### src/rtl/multicycle_control_unit_if.sv
// Unified memory port handshake between the control unit and memory.
// The controller raises mem_request; memory answers with mem_ready.
interface multicycle_control_unit_if;
  logic mem_request;
  logic mem_ready;
  logic memory_write;
  logic adr_source;

  modport master (
    output mem_request,
    output memory_write,
    output adr_source,
    input  mem_ready
  );

  modport slave (
    input  mem_request,
    input  memory_write,
    input  adr_source,
    output mem_ready
  );
endinterface

### src/rtl/multicycle_control_unit.sv
// Moore FSM sequencing the multicycle RV32I datapath.
// Memory waits are bounded; illegal opcodes and timeouts park in TRAP.
module multicycle_control_unit #(
  parameter int RegBits = 32,
  parameter int MaxWait = 255
) (
  input  logic                  clk,
  input  logic                  rst,
  input  logic [RegBits-1:0]    instr,
  input  logic [3:0]            onzc,
  multicycle_control_unit_if.master mem,
  output logic                  ir_write,
  output logic                  pc_write,
  output logic                  reg_write,
  output logic [1:0]            alu_source_a,
  output logic [1:0]            alu_source_b,
  output logic [3:0]            alu_control,
  output logic [1:0]            result_source,
  output logic [2:0]            immediate_source,
  output logic                  illegal,
  output logic                  bus_error,
  output logic [3:0]            state
);

  typedef enum logic [3:0] {
    FETCH     = 4'd0,
    DECODE    = 4'd1,
    MEM_ADR   = 4'd2,
    MEM_READ  = 4'd3,
    MEM_WB    = 4'd4,
    MEM_WRITE = 4'd5,
    EXEC_R    = 4'd6,
    EXEC_I    = 4'd7,
    ALU_WB    = 4'd8,
    BRANCH    = 4'd9,
    JAL       = 4'd10,
    JALR      = 4'd11,
    JALR_LINK = 4'd12,
    LUI       = 4'd13,
    TRAP      = 4'd14
  } state_t;

  localparam logic [3:0] ADD  = 4'd0;
  localparam logic [3:0] SUB  = 4'd1;
  localparam logic [3:0] AND  = 4'd2;
  localparam logic [3:0] OR   = 4'd3;
  localparam logic [3:0] XOR  = 4'd4;
  localparam logic [3:0] SLL  = 4'd5;
  localparam logic [3:0] SRL  = 4'd6;
  localparam logic [3:0] SRA  = 4'd7;
  localparam logic [3:0] SLT  = 4'd8;
  localparam logic [3:0] SLTU = 4'd9;

  localparam logic [6:0] OP_LOAD  = 7'b0000011;
  localparam logic [6:0] OP_STORE = 7'b0100011;
  localparam logic [6:0] OP_R     = 7'b0110011;
  localparam logic [6:0] OP_I     = 7'b0010011;
  localparam logic [6:0] OP_BR    = 7'b1100011;
  localparam logic [6:0] OP_JAL   = 7'b1101111;
  localparam logic [6:0] OP_JALR  = 7'b1100111;
  localparam logic [6:0] OP_LUI   = 7'b0110111;

  localparam int CntW = $clog2(MaxWait + 1);

  state_t cur, nxt;
  logic [CntW-1:0] cnt;
  logic [6:0] op;
  logic [2:0] f3;
  logic f7;
  logic wait_st, timeout;
  logic set_ill, set_berr;
  logic req, adr, mwr;
  logic [3:0] alu_dec;
  logic unused_bits;

  assign op = instr[6:0];
  assign f3 = instr[14:12];
  assign f7 = instr[30];
  assign unused_bits = ^{instr[RegBits-1:31], instr[29:15], instr[11:7]};

  assign wait_st = (cur == FETCH) || (cur == MEM_READ) ||
                   (cur == MEM_WRITE);
  assign timeout = wait_st && !mem.mem_ready &&
                   (cnt == CntW'(MaxWait - 1));

  assign mem.mem_request  = req;
  assign mem.adr_source   = adr;
  assign mem.memory_write = mwr;
  assign state = cur;

  always_ff @(posedge clk) begin
    if (rst) begin
      cur       <= FETCH;
      cnt       <= '0;
      illegal   <= 1'b0;
      bus_error <= 1'b0;
    end else begin
      cur <= nxt;
      if (wait_st && !mem.mem_ready && nxt == cur)
        cnt <= cnt + CntW'(1);
      else
        cnt <= '0;
      if (set_ill)  illegal   <= 1'b1;
      if (set_berr) bus_error <= 1'b1;
    end
  end

  // funct7b5 only selects SUB for register-register ops
  always_comb begin
    alu_dec = ADD;
    unique case (f3)
      3'b000: alu_dec = (cur == EXEC_R && f7) ? SUB : ADD;
      3'b001: alu_dec = SLL;
      3'b010: alu_dec = SLT;
      3'b011: alu_dec = SLTU;
      3'b100: alu_dec = XOR;
      3'b101: alu_dec = f7 ? SRA : SRL;
      3'b110: alu_dec = OR;
      3'b111: alu_dec = AND;
    endcase
  end

  always_comb begin
    nxt              = cur;
    req              = 1'b0;
    adr              = 1'b0;
    mwr              = 1'b0;
    ir_write         = 1'b0;
    pc_write         = 1'b0;
    reg_write        = 1'b0;
    alu_source_a     = 2'b00;
    alu_source_b     = 2'b00;
    alu_control      = ADD;
    result_source    = 2'b00;
    immediate_source = 3'd0;
    set_ill          = 1'b0;
    set_berr         = 1'b0;
    unique case (cur)
      FETCH: begin
        req           = 1'b1;
        alu_source_b  = 2'b10;
        result_source = 2'b10;
        if (mem.mem_ready) begin
          ir_write = 1'b1;
          pc_write = 1'b1;
          nxt      = DECODE;
        end else if (timeout) begin
          nxt      = TRAP;
          set_berr = 1'b1;
        end
      end
      DECODE: begin
        alu_source_a     = 2'b01;
        alu_source_b     = 2'b01;
        immediate_source = 3'd2;
        unique case (op)
          OP_LOAD, OP_STORE: nxt = MEM_ADR;
          OP_R:    nxt = EXEC_R;
          OP_I:    nxt = EXEC_I;
          OP_BR:   nxt = BRANCH;
          OP_JAL:  nxt = JAL;
          OP_JALR: nxt = JALR;
          OP_LUI:  nxt = LUI;
          default: begin
            nxt     = TRAP;
            set_ill = 1'b1;
          end
        endcase
      end
      MEM_ADR: begin
        alu_source_a = 2'b10;
        alu_source_b = 2'b01;
        if (op == OP_STORE) begin
          immediate_source = 3'd1;
          nxt = MEM_WRITE;
        end else begin
          nxt = MEM_READ;
        end
      end
      MEM_READ: begin
        req = 1'b1;
        adr = 1'b1;
        if (mem.mem_ready) nxt = MEM_WB;
        else if (timeout) begin
          nxt      = TRAP;
          set_berr = 1'b1;
        end
      end
      MEM_WB: begin
        result_source = 2'b01;
        reg_write     = 1'b1;
        nxt           = FETCH;
      end
      MEM_WRITE: begin
        req = 1'b1;
        adr = 1'b1;
        mwr = 1'b1;
        if (mem.mem_ready) nxt = FETCH;
        else if (timeout) begin
          nxt      = TRAP;
          set_berr = 1'b1;
        end
      end
      EXEC_R: begin
        alu_source_a = 2'b10;
        alu_control  = alu_dec;
        nxt          = ALU_WB;
      end
      EXEC_I: begin
        alu_source_a = 2'b10;
        alu_source_b = 2'b01;
        alu_control  = alu_dec;
        nxt          = ALU_WB;
      end
      ALU_WB: begin
        reg_write = 1'b1;
        nxt       = FETCH;
      end
      BRANCH: begin
        alu_source_a = 2'b10;
        alu_control  = SUB;
        nxt          = FETCH;
        unique case (f3)
          3'b000: pc_write = onzc[1];
          3'b001: pc_write = !onzc[1];
          3'b100: pc_write = onzc[2] ^ onzc[3];
          3'b101: pc_write = !(onzc[2] ^ onzc[3]);
          3'b110: pc_write = !onzc[0];
          3'b111: pc_write = onzc[0];
          default: begin
            nxt     = TRAP;
            set_ill = 1'b1;
          end
        endcase
      end
      JAL: begin
        alu_source_a = 2'b01;
        alu_source_b = 2'b10;
        pc_write     = 1'b1;
        nxt          = ALU_WB;
      end
      JALR: begin
        alu_source_a = 2'b10;
        alu_source_b = 2'b01;
        nxt          = JALR_LINK;
      end
      JALR_LINK: begin
        alu_source_a = 2'b01;
        alu_source_b = 2'b10;
        pc_write     = 1'b1;
        nxt          = ALU_WB;
      end
      LUI: begin
        alu_source_a     = 2'b11;
        alu_source_b     = 2'b01;
        immediate_source = 3'd4;
        nxt              = ALU_WB;
      end
      TRAP: nxt = TRAP;
      default: nxt = TRAP;
    endcase
    // reset silences every strobe and select in its own cycle
    if (rst) begin
      req              = 1'b0;
      adr              = 1'b0;
      mwr              = 1'b0;
      ir_write         = 1'b0;
      pc_write         = 1'b0;
      reg_write        = 1'b0;
      alu_source_a     = 2'b00;
      alu_source_b     = 2'b00;
      alu_control      = ADD;
      result_source    = 2'b00;
      immediate_source = 3'd0;
    end
  end

endmodule

### src/flat_wrapper.sv
// flat-port wrapper written by rule: the top's interface ports become plain ports
module multicycle_control_unit_flat 
#(
  parameter int RegBits = 32,
  parameter int MaxWait = 255
)
  (clk, rst, instr, onzc, ir_write, pc_write, reg_write, alu_source_a, alu_source_b, alu_control, result_source, immediate_source, illegal, bus_error, state, mem_mem_request, mem_memory_write, mem_adr_source, mem_mem_ready);
  multicycle_control_unit_if mem_i ();
  input  logic clk;
  input  logic rst;
  input  logic [RegBits-1:0] instr;
  input  logic [3:0] onzc;
  output logic ir_write;
  output logic pc_write;
  output logic reg_write;
  output logic [1:0] alu_source_a;
  output logic [1:0] alu_source_b;
  output logic [3:0] alu_control;
  output logic [1:0] result_source;
  output logic [2:0] immediate_source;
  output logic illegal;
  output logic bus_error;
  output logic [3:0] state;
  output wire logic [$bits(mem_i.mem_request)-1:0] mem_mem_request;
  output wire logic [$bits(mem_i.memory_write)-1:0] mem_memory_write;
  output wire logic [$bits(mem_i.adr_source)-1:0] mem_adr_source;
  input wire logic [$bits(mem_i.mem_ready)-1:0] mem_mem_ready;
  assign mem_mem_request = mem_i.mem_request;
  assign mem_memory_write = mem_i.memory_write;
  assign mem_adr_source = mem_i.adr_source;
  assign mem_i.mem_ready = mem_mem_ready;
  multicycle_control_unit #(.RegBits(RegBits), .MaxWait(MaxWait)) u_core (.clk(clk), .rst(rst), .instr(instr), .onzc(onzc), .mem(mem_i), .ir_write(ir_write), .pc_write(pc_write), .reg_write(reg_write), .alu_source_a(alu_source_a), .alu_source_b(alu_source_b), .alu_control(alu_control), .result_source(result_source), .immediate_source(immediate_source), .illegal(illegal), .bus_error(bus_error), .state(state));
endmodule
### config.mk
export PLATFORM = asap7
export DESIGN_NAME = multicycle_control_unit_flat
export DESIGN_NICKNAME = d
export VERILOG_FILES = /design/src/rtl/multicycle_control_unit_if.sv /design/src/rtl/multicycle_control_unit.sv /design/src/flat_wrapper.sv
export SDC_FILE = /design/constraint.sdc
export NUM_CORES = 1
export LEC_CHECK = 0
export ABC_CLOCK_PERIOD_IN_PS = 335
export BUFFER_PORTS_ARGS = -buffer_cell BUFx2_ASAP7_75t_R
export CAP_MARGIN = 20
export CORE_MARGIN = 1
export CORE_UTILIZATION = 54
export CORNER = BC
export DETAILED_ROUTE_END_ITERATION = 6
export GPL_TIMING_DRIVEN = 0
export PLACE_DENSITY = 0.93
export SYNTH_ARGS = -nofsm -noshare
export SYNTH_HDL_FRONTEND = slang
export SYNTH_SLANG_ARGS = --single-unit
### constraint.sdc
# times in ps, capacitances in fF
create_clock -name clk -period 335 [get_ports clk]
set_clock_uncertainty 5 [all_clocks]
set_input_delay 33.5 -clock clk [delete_from_list [all_inputs] [get_ports clk]]
set_output_delay 33.5 -clock clk [all_outputs]
set_load 5 [all_outputs]
==> results of run 1 <==
==> per-stage QoR <==
stage / worst slack [ps] / hold WS (ps) / cell area, µm²
2_1_floorplan: 123 / 43.2 / 20.1
3_3_place_gp: 110 / 41.4 / 24.3
3_5_place_dp: 109 / 41.9 / 24.3
4_1_cts: 71.4 / 10.2 / 24.7
5_1_grt: 62.5 / 9.12 / 24.7
6_report: 70.6 / 11.0 / 24.7
==> flip-flops by register name, indices dropped and copies added, names as in the netlist <==
register / count
u_core.cnt: 8
u_core.state: 4
u_core.bus_error: 1
u_core.illegal: 1
==> per-layer routing <==
| layer | up-vias | GRT usage, % |
|---|---|---|
| M1 | 728 | - |
| M2 | 935 | 15.8 |
| M3 | 120 | 17.7 |
| M4 | 26 | 2.93 |
| M5 | 0 | 3.08 |
| M6 | 0 | 0 |
| M7 | - | 0 |
==> layout by cell type (no fill, tap or decap), types with 2 or more instances in the layout <==
cell type	count
BUFx2_ASAP7_75t_R	52
OR2x2_ASAP7_75t_R	2
AND5x1_ASAP7_75t_R	5
OR4x1_ASAP7_75t_R	3
XNOR2x2_ASAP7_75t_R	4
OR5x1_ASAP7_75t_R	2
NAND2x1_ASAP7_75t_R	4
OA211x2_ASAP7_75t_R	11
INVx1_ASAP7_75t_R	16
AO21x1_ASAP7_75t_R	12
AND2x2_ASAP7_75t_R	14
DFFHQNx1_ASAP7_75t_R	14
NOR2x1_ASAP7_75t_R	10
BUFx6f_ASAP7_75t_R	3
AO32x1_ASAP7_75t_R	2
OR3x1_ASAP7_75t_R	11
INVx2_ASAP7_75t_R	2
XOR2x2_ASAP7_75t_R	7
OA21x2_ASAP7_75t_R	8
AND3x1_ASAP7_75t_R	17
NAND2x2_ASAP7_75t_R	2
AOI21x1_ASAP7_75t_R	3
AND4x1_ASAP7_75t_R	12
==> power by group through the flow <==
stage	Combinational (mW)	Sequential (mW)	Clock [mW]
2_1_floorplan	0.302	0.0986	0
3_3_place_gp	0.359	0.0996	0
3_5_place_dp	0.362	0.0998	0
4_1_cts	0.363	0.0972	0.0400
5_1_grt	0.376	0.0981	0.0425
6_report	0.363	0.0970	0.0400
==> cell type report <==
| type | count | area [µm²] | area share (%) |
|---|---|---|---|
| buffer | 12 | 1.09 | 4.43 |
| clock buffer | 4 | 0.335 | 1.36 |
| multi-input combinational | 134 | 14.2 | 57.4 |
| sequential | 14 | 4.08 | 16.5 |
| tap | 44 | 1.28 | 5.20 |
| inverter | 18 | 0.816 | 3.31 |
| timing repair buffer | 40 | 2.92 | 11.8 |
==> cells by family after synthesis <==
family / Yosys count
AO/OA/AOI/OAI: 40
flip-flops: 14
XOR/XNOR: 12
AND/OR/NAND/NOR: 82
buffers and inverters: 30
==> worst max path at each step <==
stage | startpoint | to | slack [ps] | depth (start not counted)
6_report | u_core.state[1]$_SDFF_PP0_ | pc_write | 71 | 7
5_1_grt | u_core.state[1]$_SDFF_PP0_ | pc_write | 63 | 7
4_1_cts | u_core.state[1]$_SDFF_PP0_ | pc_write | 71 | 7
3_5_place_dp | u_core.state[1]$_SDFF_PP0_ | pc_write | 109 | 7
3_3_place_gp | u_core.state[1]$_SDFF_PP0_ | pc_write | 110 | 7
2_1_floorplan | u_core.state[1]$_SDFF_PP0_ | ir_write | 123 | 5
==> impl_results.html, run 1 <==
<table>
<tr><th>Metric</th><th>Value</th></tr>
<tr><th colspan="2">Outcome</th></tr>
<tr><td>Result of the run</td><td>completed</td></tr>
<tr><th colspan="2">Global route</th></tr>
<tr><td>Total GRT Usage</td><td>8.15%</td></tr>
<tr><td>Remaining global-route overflow</td><td>0</td></tr>
<tr><td>Via count of the first global-routing pass</td><td>1721</td></tr>
<tr><td>Largest net degree at the start of global routing</td><td>11</td></tr>
<tr><td>First-pass GRT wire length</td><td>just over 700 µm</td></tr>
<tr><th colspan="2">Clock network</th></tr>
<tr><td>Worst-path clk slew</td><td>around 19 ps</td></tr>
<tr><td>Clock tree root driver cell</td><td>BUFx2_ASAP7_75t_R</td></tr>
<tr><td>Clock tree from TritonCTS</td><td>done</td></tr>
<tr><td>Quantity of hold-fixing buffers added after cts</td><td>0</td></tr>
<tr><td>Maximum count of clock buffers along a single path</td><td>2</td></tr>
<tr><td>Number of CTS-inserted buffers</td><td>3</td></tr>
<tr><td>Latest clock arrival within the worst-skew pair</td><td>around 31 ps</td></tr>
<tr><td>PostCTS Resize Cnt</td><td>0</td></tr>
<tr><td>Post-CTS setup repair buffer count</td><td>0</td></tr>
<tr><td>Depth of the CTS H-tree</td><td>1</td></tr>
<tr><td>Count of clock tree sinks</td><td>14</td></tr>
<tr><th colspan="2">Routing</th></tr>
<tr><td>Detail Route M3 WL</td><td>~210 µm</td></tr>
<tr><td>Starting DRT DRC Count</td><td>19</td></tr>
<tr><td>Final routed DRC violation total</td><td>0</td></tr>
<tr><td>Number of iterations in the first detailed-routing pass</td><td>2</td></tr>
<tr><td>Top Metal Used</td><td>M5</td></tr>
<tr><td>Average wire per cell in the routed design</td><td>roughly 1.6 µm</td></tr>
<tr><td>M2 routed wirelength after detailed routing</td><td>145 µm</td></tr>
<tr><td>WL M4</td><td>49 µm</td></tr>
<tr><td>Wire length after detailed routing</td><td>426 µm</td></tr>
<tr><td>Antenna Nets Post-Route</td><td>0</td></tr>
<tr><td>Number of vias in the routed layout</td><td>roughly 1800</td></tr>
<tr><td>Avg Vias per Cell</td><td>between 6 and 7</td></tr>
<tr><th colspan="2">Pwr</th></tr>
<tr><td>Pleak</td><td>about 17 nW</td></tr>
<tr><td>Sequential power share</td><td>between 10% and 20%</td></tr>
<tr><td>Overall power</td><td>~0.5 mW</td></tr>
<tr><td>Switching Fraction</td><td>between 40% and 50%</td></tr>
<tr><td>Internal power</td><td>between 0.2 and 0.3 mW</td></tr>
<tr><td>Combinational fraction of design power</td><td>between 70% and 80%</td></tr>
<tr><td>Ratio of total power to cell area</td><td>slightly above 20000 nW/µm²</td></tr>
<tr><td>Part of the power in the clock network</td><td>8.0%</td></tr>
<tr><td>Max VDD drop</td><td>between 0.005 and 0.006 V</td></tr>
<tr><td>Power dissipated by switching net loads</td><td>around 0.24 mW</td></tr>
<tr><th colspan="2">Timing</th></tr>
<tr><td>Post-layout minimum cycle time</td><td>264 ps</td></tr>
<tr><td>Final TNS setup</td><td>0 ps</td></tr>
<tr><td>Number of max-slew violations in the final report</td><td>0</td></tr>
<tr><td>Final count of negative-setup-slack endpoints</td><td>0</td></tr>
<tr><td>Worst-Margin Slew</td><td>~44 ps</td></tr>
<tr><td>Tightest slew margin relative to the limit</td><td>between 80% and 90%</td></tr>
<tr><td>Final hold violations</td><td>0</td></tr>
<tr><td>Achievable clock frequency</td><td>about 3800 MHz</td></tr>
<tr><td>RSZ-0062 raised after global routing</td><td>no</td></tr>
<tr><td>Final worst path period share</td><td>about 79%</td></tr>
<tr><th colspan="2">Placed design</th></tr>
<tr><td>Post-detailed-placement half-perimeter wirelength</td><td>between 300 and 400 µm</td></tr>
<tr><td>Routability cong.</td><td>0.517</td></tr>
<tr><td>Number of buffers added on ports</td><td>40</td></tr>
<tr><td>Placed Cells incl. Taps</td><td>about 260</td></tr>
<tr><th colspan="2">Logic synthesis</th></tr>
<tr><td>Synthesized-area fraction occupied by xor and xnor cells</td><td>just under 10%</td></tr>
<tr><td>Number of warnings reported in the yosys synthesis log</td><td>1</td></tr>
<tr><td>Cell area after synthesis</td><td>approximately 20 µm²</td></tr>
<tr><td>Yosys top cell by area</td><td>DFFHQNx1_ASAP7_75t_R</td></tr>
<tr><td>Combinational family with the most area after synthesis</td><td>simple AND/OR/NAND/NOR gates</td></tr>
<tr><td>Share of the synthesized area in compound gates (AO/OA/AOI/OAI)</td><td>approximately 22%</td></tr>
<tr><td>Net count after synthesis</td><td>approximately 220</td></tr>
<tr><td>#FFs+latches synth</td><td>14</td></tr>
<tr><td>Sequential cell area fraction in the yosys report</td><td>20.3%</td></tr>
<tr><td>Cell types occupying the most area after synthesis</td><td>DFFHQNx1_ASAP7_75t_R (20%), AND3x1_ASAP7_75t_R (7.4%), OA211x2_ASAP7_75t_R (6.4%), AND2x2_ASAP7_75t_R (6.1%), AND4x1_ASAP7_75t_R (6.1%)</td></tr>
<tr><td>Adder-cell share of the synthesized area</td><td>0%</td></tr>
<tr><td>Commonest register cell after synthesis</td><td>DFFHQNx1_ASAP7_75t_R</td></tr>
<tr><td>Count of unique library cells instantiated by Yosys</td><td>28</td></tr>
<tr><td>Yosys top cell area share</td><td>20.3%</td></tr>
<tr><td>Fraction of registers with async set/reset</td><td>0%</td></tr>
<tr><td>Most instantiated library cell after synthesis</td><td>AND3x1_ASAP7_75t_R</td></tr>
<tr><td>Syn Area/Cell</td><td>0.113 µm²</td></tr>
<tr><td>Basic-gate share of the synthesized area counting and, or, nand and nor cells</td><td>38.3%</td></tr>
<tr><td>Cell count after synthesis</td><td>roughly 180</td></tr>
<tr><td>Top cells by count, synth</td><td>AND3x1_ASAP7_75t_R (17), INVx1_ASAP7_75t_R (16), AND2x2_ASAP7_75t_R (14), DFFHQNx1_ASAP7_75t_R (14)</td></tr>
<tr><th colspan="2">Critical path</th></tr>
<tr><td>Endpoint type of the worst setup path</td><td>output pin</td></tr>
<tr><td>Type of element launching the critical path</td><td>flip-flop</td></tr>
<tr><td>Chain of cells forming the critical path</td><td>BUFx6f -&gt; XOR2x2 -&gt; AND2x2 -&gt; AO21x1 -&gt; AO32x1 -&gt; OA211x2 -&gt; BUFx2</td></tr>
<tr><td>Category of the critical setup timing path</td><td>flip-flop to output pin</td></tr>
<tr><td>Worst path top cell family by delay</td><td>compound AO/OA/AOI/OAI gates</td></tr>
<tr><td>Register-to-Register Setup Slack</td><td>about 130 ps</td></tr>
<tr><td>FF-to-FF Start</td><td>u_core.state[1]$_SDFF_PP0_</td></tr>
<tr><td>Worst EP required</td><td>a little under 300 ps</td></tr>
<tr><td>Largest stage delay on the critical path</td><td>51 ps</td></tr>
<tr><td>Maximum fanout encountered on the critical timing path</td><td>10</td></tr>
<tr><td>R2R cell count</td><td>7</td></tr>
<tr><td>Slowest stage cell, crit path</td><td>DFFHQNx1_ASAP7_75t_R</td></tr>
<tr><td>Worst flop-to-flop path endpoint</td><td>u_core.cnt[0]$_SDFF_PP0_</td></tr>
<tr><td>Buf+Inv Stages, Crit Path</td><td>2</td></tr>
<tr><td>WP data arrival</td><td>226 ps</td></tr>
<tr><th colspan="2">Final layout</th></tr>
<tr><td>Ratio of cells with drive above 1 in the final layout</td><td>roughly half</td></tr>
<tr><td>Syn-to-layout area delta</td><td>22.5%</td></tr>
<tr><td>Count of placed standard cells in the final layout, fillers left out</td><td>between 200 and 300</td></tr>
<tr><td>Antenna cell count</td><td>0</td></tr>
<tr><td>NumNets Final</td><td>roughly 260</td></tr>
<tr><td>FILL cells</td><td>~190</td></tr>
<tr><td>Final Util</td><td>between 60% and 70%</td></tr>
<tr><th colspan="2">Floorplan</th></tr>
<tr><td>Die X-Extent</td><td>between 8 and 9 µm</td></tr>
<tr><td>Effective utilization at floorplan</td><td>56.1%</td></tr>
<tr><td>Rows</td><td>22</td></tr>
<tr><td>Ports</td><td>64</td></tr>
<tr><td>Die Area</td><td>between 60 and 70 µm²</td></tr>
<tr><td>Core Footprint</td><td>between 30 and 40 µm²</td></tr>
<tr><td>Y dimension of the die</td><td>around 8 µm</td></tr>
<tr><th colspan="2">Hold path</th></tr>
<tr><td>Hold path depth</td><td>2</td></tr>
<tr><td>Class of the most critical hold timing path</td><td>input port to flip-flop</td></tr>
<tr><td>Hold path endpoint</td><td>u_core.state[1]$_SDFF_PP0_</td></tr>
<tr><td>Hold Path Origin</td><td>rst</td></tr>
<tr><th colspan="2">Job</th></tr>
<tr><td>Number of max-capacitance violations reported</td><td>0</td></tr>
</table>
(Power assumes the default switching activity.)
==> inputs of run 2 (changes only) <==
--- a/config.mk
+++ b/config.mk
@@ -5,15 +5,15 @@
 export SDC_FILE = /design/constraint.sdc
 export NUM_CORES = 1
 export LEC_CHECK = 0
-export ABC_CLOCK_PERIOD_IN_PS = 335
+export ABC_CLOCK_PERIOD_IN_PS = 220
 export BUFFER_PORTS_ARGS = -buffer_cell BUFx2_ASAP7_75t_R
 export CAP_MARGIN = 20
 export CORE_MARGIN = 1
-export CORE_UTILIZATION = 54
+export CORE_UTILIZATION = 45
 export CORNER = BC
 export DETAILED_ROUTE_END_ITERATION = 6
 export GPL_TIMING_DRIVEN = 0
-export PLACE_DENSITY = 0.93
+export PLACE_DENSITY = 0.84
 export SYNTH_ARGS = -nofsm -noshare
 export SYNTH_HDL_FRONTEND = slang
 export SYNTH_SLANG_ARGS = --single-unit
==> constraint.sdc (replaced) <==
# times in ps, capacitances in fF
create_clock -name clk -period 220 [get_ports clk]
set_clock_uncertainty 5 [all_clocks]
set_input_delay 22 -clock clk [delete_from_list [all_inputs] [get_ports clk]]
set_output_delay 22 -clock clk [all_outputs]
set_load 5 [all_outputs]
==> run 2 against run 1 <==
Compared with the run above:
- the flow now finishes with violations (negative setup slack)
- non-clock buffer count rose by 11
- flip-flop and latch count did not move
- combinational power rose by 80%
- highest routed layer unchanged
==> impl_results.html, run 2 (same netlist as run 1, synthesis figures left out) <==
<table>
<tr><th>Metric</th><th>Value</th></tr>
<tr><th colspan="2">Timing</th></tr>
<tr><td>Worst-Margin Slew</td><td>40.5 ps (-3.92 ps)</td></tr>
<tr><td>Tightest slew margin relative to the limit</td><td>87.3% (+1.2 points)</td></tr>
<tr><td>RSZ-0062 raised after global routing</td><td>yes</td></tr>
<tr><td>Achievable clock frequency</td><td>4360 MHz</td></tr>
<tr><td>Final count of negative-setup-slack endpoints</td><td>3 (+3)</td></tr>
<tr><td>Final hold violations</td><td>0 (unchanged)</td></tr>
<tr><td>Final WS setup</td><td>-9.21 ps (-79.8 ps)</td></tr>
<tr><td>Number of max-slew violations in the final report</td><td>0 (unchanged)</td></tr>
<tr><td>Final worst path period share</td><td>104%</td></tr>
<tr><td>Post-layout minimum cycle time</td><td>around 230 ps</td></tr>
<tr><th colspan="2">Critical path</th></tr>
<tr><td>Category of the critical setup timing path</td><td>flip-flop to output pin</td></tr>
<tr><td>FF-to-FF Start</td><td>u_core.state[1]$_SDFF_PP0_</td></tr>
<tr><td>R2R cell count</td><td>8 (+1)</td></tr>
<tr><td>Worst EP required</td><td>193 ps (-103 ps)</td></tr>
<tr><td>Type of element launching the critical path</td><td>flip-flop</td></tr>
<tr><td>WP data arrival</td><td>202 ps (-24 ps)</td></tr>
<tr><td>Register-to-Register Setup Slack</td><td>7 ps (-120 ps)</td></tr>
<tr><td>Capture point of the critical path</td><td>pc_write</td></tr>
<tr><td>Endpoint type of the worst setup path</td><td>output pin</td></tr>
<tr><td>Maximum fanout encountered on the critical timing path</td><td>4 (-6)</td></tr>
<tr><td>Launch point of the worst path</td><td>u_core.state[1]$_SDFF_PP0_</td></tr>
<tr><td>Worst flop-to-flop path endpoint</td><td>u_core.cnt[0]$_SDFF_PP0_</td></tr>
<tr><th colspan="2">Clock network</th></tr>
<tr><td>Maximum count of clock buffers along a single path</td><td>2 (unchanged)</td></tr>
<tr><td>Clock tree from TritonCTS</td><td>done</td></tr>
<tr><td>Depth of the CTS H-tree</td><td>1 (unchanged)</td></tr>
<tr><td>Worst-path clk slew</td><td>18 ps (about the same)</td></tr>
<tr><td>Count of clock tree sinks</td><td>14 (unchanged)</td></tr>
<tr><td>Clock tree root driver cell</td><td>BUFx2_ASAP7_75t_R</td></tr>
<tr><td>Latest clock arrival within the worst-skew pair</td><td>31 ps (about the same)</td></tr>
<tr><td>Quantity of hold-fixing buffers added after cts</td><td>0 (unchanged)</td></tr>
<tr><td>Number of CTS-inserted buffers</td><td>3 (unchanged)</td></tr>
<tr><th colspan="2">Routing</th></tr>
<tr><td>Avg Vias per Cell</td><td>6.58 (-3.3%)</td></tr>
<tr><td>Antenna Nets Post-Route</td><td>0 (unchanged)</td></tr>
<tr><td>Top Metal Used</td><td>M5</td></tr>
<tr><td>Detail Route M3 WL</td><td>216 µm (+2.4%)</td></tr>
<tr><td>Final routed DRC violation total</td><td>0 (unchanged)</td></tr>
<tr><td>Wire length after detailed routing</td><td>444 µm (+4.2%)</td></tr>
<tr><td>Average wire per cell in the routed design</td><td>1.59 µm (-0.99%)</td></tr>
<tr><td>Starting DRT DRC Count</td><td>21 (+2)</td></tr>
<tr><td>WL M4</td><td>53 µm (+8.2%)</td></tr>
<tr><td>M2 routed wirelength after detailed routing</td><td>152 µm (+4.8%)</td></tr>
<tr><td>Number of vias in the routed layout</td><td>1842 (+1.8%)</td></tr>
<tr><td>Number of iterations in the first detailed-routing pass</td><td>2 (unchanged)</td></tr>
<tr><th colspan="2">Placed design</th></tr>
<tr><td>Number of buffers added on ports</td><td>40 (unchanged)</td></tr>
<tr><td>Setup Slack @ Placement</td><td>4.79 ps (-104 ps)</td></tr>
<tr><td>Routability cong.</td><td>0.521 (+0.81%)</td></tr>
<tr><td>Post-detailed-placement half-perimeter wirelength</td><td>334 µm (-0.86%)</td></tr>
<tr><th colspan="2">Final layout</th></tr>
<tr><td>Syn-to-layout area delta</td><td>30.1%</td></tr>
<tr><td>Flip-flop and latch area</td><td>4.08 µm² (unchanged)</td></tr>
<tr><td>FILL cells</td><td>236 (+26%)</td></tr>
<tr><td>Max reg flops</td><td>8 (unchanged)</td></tr>
<tr><td>Commonest non-fill, non-tap cells in the layout</td><td>BUFx2_ASAP7_75t_R (42), AND3x1_ASAP7_75t_R (17), BUFx3_ASAP7_75t_R (16)</td></tr>
<tr><td>Multi-input combinational cell area</td><td>14.3 µm² (+0.82%)</td></tr>
<tr><td>NumNets Final</td><td>273 (+4.2%)</td></tr>
<tr><td>Ratio of cells with drive above 1 in the final layout</td><td>51.7% (+3.1 points)</td></tr>
<tr><td>Most common cell after layout, fill and taps aside</td><td>BUFx2_ASAP7_75t_R</td></tr>
<tr><td>Register name with the most flops</td><td>u_core.cnt</td></tr>
<tr><td>Antenna cell count</td><td>0 (unchanged)</td></tr>
<tr><td>Final Util</td><td>60.9% (-7.8 points)</td></tr>
<tr><th colspan="2">Floorplan</th></tr>
<tr><td>Die X-Extent</td><td>8.69 µm (+7.2%)</td></tr>
<tr><td>Die Area</td><td>75.5 µm² (+15%)</td></tr>
<tr><td>Ports</td><td>64 (unchanged)</td></tr>
<tr><td>Rows</td><td>24 (+9.1%)</td></tr>
<tr><td>Effective utilization at floorplan</td><td>46.8% (-9.3 points)</td></tr>
<tr><td>Y dimension of the die</td><td>8.69 µm (+7.2%)</td></tr>
<tr><td>Core Footprint</td><td>43.0 µm² (+20%)</td></tr>
<tr><th colspan="2">Pwr</th></tr>
<tr><td>Max VDD drop</td><td>0.00601 V (+1.7%)</td></tr>
<tr><td>Pleak</td><td>18.7 nW (+13%)</td></tr>
<tr><td>Ratio of total power to cell area</td><td>32400 nW/µm² (+60%)</td></tr>
<tr><td>Overall power</td><td>0.849 mW (+70%)</td></tr>
<tr><th colspan="2">Global route</th></tr>
<tr><td>First-pass GRT wire length</td><td>709 µm (-1.4%)</td></tr>
<tr><td>Via count of the first global-routing pass</td><td>1647 (-4.3%)</td></tr>
<tr><td>Largest net degree at the start of global routing</td><td>11 (unchanged)</td></tr>
<tr><td>Total GRT Usage</td><td>7.12% (-1.0 points)</td></tr>
<tr><td>Remaining global-route overflow</td><td>0 (unchanged)</td></tr>
<tr><th colspan="2">Outcome</th></tr>
<tr><td>Result of the run</td><td>finished with violations</td></tr>
<tr><td>Failing checks</td><td>negative setup slack</td></tr>
<tr><th colspan="2">Hold path</th></tr>
<tr><td>Class of the most critical hold timing path</td><td>input port to flip-flop</td></tr>
<tr><th colspan="2">Job</th></tr>
<tr><td>Number of max-capacitance violations reported</td><td>0 (unchanged)</td></tr>
</table>
## run 2: cell count changes in the layout (fill, tap and decap cells not counted)
| cell | previous run | this run |
|---|---|---|
| NAND2x2_ASAP7_75t_R | 2 | 3 |
| BUFx4f_ASAP7_75t_R | 1 | 0 |
| BUFx6f_ASAP7_75t_R | 3 | 8 |
| INVx2_ASAP7_75t_R | 2 | 3 |
| AND2x2_ASAP7_75t_R | 14 | 13 |
| BUFx3_ASAP7_75t_R | 0 | 16 |
| INVx1_ASAP7_75t_R | 16 | 15 |
| AND2x4_ASAP7_75t_R | 0 | 1 |
| BUFx2_ASAP7_75t_R | 52 | 42 |
| NAND2x1_ASAP7_75t_R | 4 | 3 |
## run 2: layer usage
metal	global-route usage (%)	up-vias
M1	-	749
M2	14.8	938
M3	14.1	133
M4	2.76	22
M5	3.00	0
M6	0	0
M7	0	-
## run 2: final cells by class
cell class / instances / area share (%)
Buffer: 12 / 4.89
Clock buffer: 3 / 0.834
Inverter: 18 / 3.17
Multi-Input combinational cell: 134 / 54.4
Sequential cell: 14 / 15.6
Tap cell: 48 / 5.34
Timing Repair Buffer: 51 / 15.7
## run 2: critical path, stage by stage (launching register included)
cell                  delay, ps
DFFHQNx1_ASAP7_75t_R         43
BUFx6f_ASAP7_75t_R           16
XOR2x2_ASAP7_75t_R           21
AND2x4_ASAP7_75t_R           14
AO21x1_ASAP7_75t_R           17
AO32x1_ASAP7_75t_R           21
OA211x2_ASAP7_75t_R          23
BUFx6f_ASAP7_75t_R           15
## run 2: metrics by stage
step | hold WS, ps | instance area (µm²) | TNS, ps | std cells
after floorplan | 31.7 | 20.1 | 0 | 178
after global placement | 34.7 | 24.5 | 0 | 266
after detailed placement | 35.2 | 24.5 | 0 | 266
after CTS | 0.439 | 25.6 | -13.5 | 275
after global routing | 1.86 | 26.2 | -25.2 | 280
final | 1.09 | 26.2 | -17.5 | 280
## run 2: power breakdown
part | switching (mW) | internal [mW] | leakage, nW
Clock | 0.0288 | 0.0185 | 0.130
Combinational | 0.334 | 0.320 | 16.3
Sequential | 0.0176 | 0.130 | 2.30
Total | 0.381 | 0.468 | 18.7
## run 2: what timing repair did
action,4_1_cts,5_1_grt
pin swaps,4,1
setup buffers,6,5
gates resized for setup,13,7
setup endpoints to repair,9,8
## run 2: worst min path at each step
stage,start,to,slack [ps],depth (start not counted)
after floorplan,rst,u_core.state[1]$_SDFF_PP0_,32,2
after global placement,rst,u_core.state[1]$_SDFF_PP0_,35,2
after detailed placement,rst,u_core.state[1]$_SDFF_PP0_,35,2
after CTS,rst,u_core.state[1]$_SDFF_PP0_,0.4,2
after global routing,rst,u_core.state[1]$_SDFF_PP0_,2,2
final,rst,u_core.state[1]$_SDFF_PP0_,1,2
==> inputs of run 3 (changes only) <==
--- a/config.mk
+++ b/config.mk
@@ -13,7 +13,8 @@
 export CORNER = BC
 export DETAILED_ROUTE_END_ITERATION = 6
 export GPL_TIMING_DRIVEN = 0
-export PLACE_DENSITY = 0.84
+export PLACE_DENSITY_LB_ADDON = 0.2
+export SETUP_SLACK_MARGIN = 10.0
 export SYNTH_ARGS = -nofsm -noshare
 export SYNTH_HDL_FRONTEND = slang
 export SYNTH_SLANG_ARGS = --single-unit
==> run 3 against run 2 <==
Compared with the run above:
- largest cell class unchanged
- critical path type unchanged
- sequential share of layout area down 1.3 points
- largest power group unchanged
- highest routed layer unchanged
- critical path depth unchanged
- the run still ends with negative setup slack unresolved
- register-to-register slack about the same
- critical endpoint unchanged
==> impl_results.html, run 3 (same netlist as run 1, synthesis figures left out) <==
<table>
<tr><th>Metric</th><th>Value</th></tr>
<tr><th colspan="2">Routing</th></tr>
<tr><td>Avg Vias per Cell</td><td>6.81 (+3.6%)</td></tr>
<tr><td>Average wire per cell in the routed design</td><td>1.76 µm (+11%)</td></tr>
<tr><td>Antenna Nets Post-Route</td><td>0 (unchanged)</td></tr>
<tr><td>Final routed DRC violation total</td><td>0 (unchanged)</td></tr>
<tr><td>Number of iterations in the first detailed-routing pass</td><td>3 (+1)</td></tr>
<tr><td>Starting DRT DRC Count</td><td>60 (+190%)</td></tr>
<tr><td>Wire length after detailed routing</td><td>510 µm (+15%)</td></tr>
<tr><td>Number of vias in the routed layout</td><td>1969 (+6.9%)</td></tr>
<tr><th colspan="2">Hold path</th></tr>
<tr><td>Class of the most critical hold timing path</td><td>input port to flip-flop</td></tr>
<tr><th colspan="2">Global route</th></tr>
<tr><td>Remaining global-route overflow</td><td>0 (unchanged)</td></tr>
<tr><td>Largest net degree at the start of global routing</td><td>11 (unchanged)</td></tr>
<tr><td>Total GRT Usage</td><td>7.91% (+0.79 points)</td></tr>
<tr><td>Via count of the first global-routing pass</td><td>1797 (+9.1%)</td></tr>
<tr><td>First-pass GRT wire length</td><td>791 µm (+12%)</td></tr>
<tr><th colspan="2">Critical path</th></tr>
<tr><td>Number of stages on the worst setup path</td><td>7 (unchanged)</td></tr>
<tr><td>WP data arrival</td><td>205 ps (+2 ps)</td></tr>
<tr><td>Buf+Inv Stages, Crit Path</td><td>2 (unchanged)</td></tr>
<tr><td>Worst EP required</td><td>193 ps (about the same)</td></tr>
<tr><td>Maximum fanout encountered on the critical timing path</td><td>3 (-1)</td></tr>
<tr><td>Worst flop-to-flop path endpoint</td><td>u_core.cnt[0]$_SDFF_PP0_</td></tr>
<tr><td>Category of the critical setup timing path</td><td>flip-flop to output pin</td></tr>
<tr><td>Register-to-Register Setup Slack</td><td>7 ps (about the same)</td></tr>
<tr><td>Worst path top cell family by delay</td><td>compound AO/OA/AOI/OAI gates</td></tr>
<tr><td>Largest stage delay on the critical path</td><td>44 ps (about the same)</td></tr>
<tr><td>FF-to-FF Start</td><td>u_core.state[1]$_SDFF_PP0_</td></tr>
<tr><td>Slowest stage cell, crit path</td><td>DFFHQNx1_ASAP7_75t_R</td></tr>
<tr><td>Type of element launching the critical path</td><td>flip-flop</td></tr>
<tr><td>Launch point of the worst path</td><td>u_core.state[1]$_SDFF_PP0_</td></tr>
<tr><td>Capture point of the critical path</td><td>pc_write</td></tr>
<tr><td>Chain of cells forming the critical path</td><td>BUFx6f -&gt; XOR2x2 -&gt; AND2x4 -&gt; AO21x1 -&gt; AO32x1 -&gt; OA211x2 -&gt; BUFx6f</td></tr>
<tr><td>Endpoint type of the worst setup path</td><td>output pin</td></tr>
<tr><td>Dominant cell type by count on the critical path</td><td>BUFx6f_ASAP7_75t_R</td></tr>
<tr><td>R2R cell count</td><td>10 (+2)</td></tr>
<tr><th colspan="2">Timing</th></tr>
<tr><td>Achievable clock frequency</td><td>4320 MHz (-1.0%)</td></tr>
<tr><td>Final TNS setup</td><td>-21.9 ps (-4.33 ps)</td></tr>
<tr><td>RSZ-0062 raised after global routing</td><td>yes</td></tr>
<tr><td>Number of max-slew violations in the final report</td><td>0 (unchanged)</td></tr>
<tr><td>Worst-Margin Slew</td><td>45.5 ps (+4.96 ps)</td></tr>
<tr><td>Post-layout minimum cycle time</td><td>232 ps (+2.36 ps)</td></tr>
<tr><td>Final worst path period share</td><td>105% (+1.1 points)</td></tr>
<tr><td>Final count of negative-setup-slack endpoints</td><td>3 (unchanged)</td></tr>
<tr><td>Final hold violations</td><td>0 (unchanged)</td></tr>
<tr><td>Final WS setup</td><td>-11.6 ps (-2.36 ps)</td></tr>
<tr><td>Tightest slew margin relative to the limit</td><td>85.8% (-1.5 points)</td></tr>
<tr><th colspan="2">Floorplan</th></tr>
<tr><td>Y dimension of the die</td><td>8.69 µm (unchanged)</td></tr>
<tr><td>Die X-Extent</td><td>8.69 µm (unchanged)</td></tr>
<tr><td>Die Area</td><td>75.5 µm² (unchanged)</td></tr>
<tr><td>Effective utilization at floorplan</td><td>46.8% (unchanged)</td></tr>
<tr><td>Ports</td><td>64 (unchanged)</td></tr>
<tr><td>Rows</td><td>24 (unchanged)</td></tr>
<tr><td>Core Footprint</td><td>43.0 µm² (unchanged)</td></tr>
<tr><th colspan="2">Final layout</th></tr>
<tr><td>Antenna cell count</td><td>0 (unchanged)</td></tr>
<tr><td>Register name with the most flops</td><td>u_core.cnt</td></tr>
<tr><td>Max reg flops</td><td>8 (unchanged)</td></tr>
<tr><td>Cell area after layout</td><td>28.8 µm² (+9.7%)</td></tr>
<tr><td>Most common cell after layout, fill and taps aside</td><td>BUFx2_ASAP7_75t_R</td></tr>
<tr><td>Commonest non-fill, non-tap cells in the layout</td><td>BUFx2_ASAP7_75t_R (34), BUFx3_ASAP7_75t_R (19), BUFx6f_ASAP7_75t_R (19)</td></tr>
<tr><td>NumNets Final</td><td>281 (+2.9%)</td></tr>
<tr><td>Ratio of cells with drive above 1 in the final layout</td><td>56.4% (+4.7 points)</td></tr>
<tr><td>Flip-flop and latch area</td><td>4.10 µm² (+0.36%)</td></tr>
<tr><td>FILL cells</td><td>213 (-9.7%)</td></tr>
<tr><td>Syn-to-layout area delta</td><td>42.7%</td></tr>
<tr><td>Multi-input combinational cell area</td><td>15.0 µm² (+4.9%)</td></tr>
<tr><th colspan="2">Clock network</th></tr>
<tr><td>Maximum count of clock buffers along a single path</td><td>2 (unchanged)</td></tr>
<tr><td>Latest clock arrival within the worst-skew pair</td><td>32 ps (about the same)</td></tr>
<tr><td>Clock tree root driver cell</td><td>BUFx2_ASAP7_75t_R</td></tr>
<tr><td>Depth of the CTS H-tree</td><td>1 (unchanged)</td></tr>
<tr><td>Count of clock tree sinks</td><td>14 (unchanged)</td></tr>
<tr><td>Worst-path clk slew</td><td>19 ps (about the same)</td></tr>
<tr><td>Number of CTS-inserted buffers</td><td>3 (unchanged)</td></tr>
<tr><td>Clock tree from TritonCTS</td><td>done</td></tr>
<tr><th colspan="2">Placed design</th></tr>
<tr><td>Instance area at placement</td><td>24.5 µm² (unchanged)</td></tr>
<tr><td>Number of buffers added on ports</td><td>40 (unchanged)</td></tr>
<tr><td>Routability cong.</td><td>0.511 (-2.0%)</td></tr>
<tr><td>Post-detailed-placement half-perimeter wirelength</td><td>345 µm (+3.3%)</td></tr>
<tr><td>Setup Slack @ Placement</td><td>5.33 ps (+0.541 ps)</td></tr>
<tr><th colspan="2">Pwr</th></tr>
<tr><td>Overall power</td><td>0.940 mW (+11%)</td></tr>
<tr><td>Ratio of total power to cell area</td><td>32700 nW/µm² (+0.99%)</td></tr>
<tr><td>Pleak</td><td>22.2 nW (+19%)</td></tr>
<tr><td>Max VDD drop</td><td>0.00758 V (+26%)</td></tr>
<tr><th colspan="2">Outcome</th></tr>
<tr><td>Failing checks</td><td>negative setup slack</td></tr>
<tr><td>Result of the run</td><td>finished with violations</td></tr>
<tr><th colspan="2">Job</th></tr>
<tr><td>Number of max-capacitance violations reported</td><td>0 (unchanged)</td></tr>
</table>
==> run 3: cell count changes in the layout (fill, tap and decap cells not counted), moves of 2 or more <==
cell / previous run / this run
BUFx2_ASAP7_75t_R: 42 / 34
BUFx6f_ASAP7_75t_R: 8 / 19
AND5x1_ASAP7_75t_R: 5 / 2
BUFx3_ASAP7_75t_R: 16 / 19
BUFx4f_ASAP7_75t_R: 0 / 2
AND5x2_ASAP7_75t_R: 0 / 3
==> run 3: tightest hold or removal path: stages <==
cell	delay [ps]
BUFx2_ASAP7_75t_R	10
BUFx2_ASAP7_75t_R	19
AOI21x1_ASAP7_75t_R	8
==> run 3: final cells by class <==
class | count | area share, %
Multi-Input combinational cell | 134 | 52.1
Timing Repair Buffer | 59 | 19.2
Sequential cell | 14 | 14.2
Buffer | 12 | 5.43
Tap cell | 48 | 4.87
Inverter | 18 | 3.04
Clock buffer | 4 | 1.17
==> run 3: routing by layer <==
metal	up-vias	wire, µm	global-route usage [%]
M1	765	-	-
M2	1043	197	17.5
M3	137	238	15.2
M4	24	53	3.08
M5	0	20	2.77
M6	0	0	0
M7	-	0	0
==> run 3: stage by stage <==
step / instances / util (%) / hold slack, ps
after CTS: 283 / 62.6 / 11.2
after floorplan: 178 / - / 31.7
after global routing: 289 / 66.8 / 11.4
after global placement: 266 / 56.8 / 35.1
final: 289 / 66.8 / 11.2
after detailed placement: 266 / 56.8 / 35.8
==> run 3: worst min-delay path by stage <==
| stage | depth (start not counted) | slack (ps) | to | startpoint |
|---|---|---|---|---|
| after floorplan | 2 | 32 | u_core.state[1]$_SDFF_PP0_ | rst |
| after global placement | 2 | 35 | u_core.state[1]$_SDFF_PP0_ | rst |
| after detailed placement | 2 | 36 | u_core.state[1]$_SDFF_PP0_ | rst |
| after CTS | 3 | 11 | u_core.state[1]$_SDFF_PP0_ | rst |
| after global routing | 3 | 11 | u_core.state[1]$_SDFF_PP0_ | rst |
| final | 3 | 11 | u_core.state[1]$_SDFF_PP0_ | rst |
==> run 3: repair_timing <==
item | 4_1_cts | 5_1_grt
hold buffers | 1 | 0
resized for setup | 35 | 25
gates cloned | 0 | 1
hold endpoints to repair | 1 | 0
pin swaps | 9 | 12
setup buffers | 12 | 5
endpoints found under the setup margin | 16 | 26
==> run 3: power by group <==
part	internal (mW)	switching [mW]	total [mW]
clock network	0.0293	0.0328	0.0621
logic	0.365	0.363	0.728
registers	0.130	0.0199	0.150
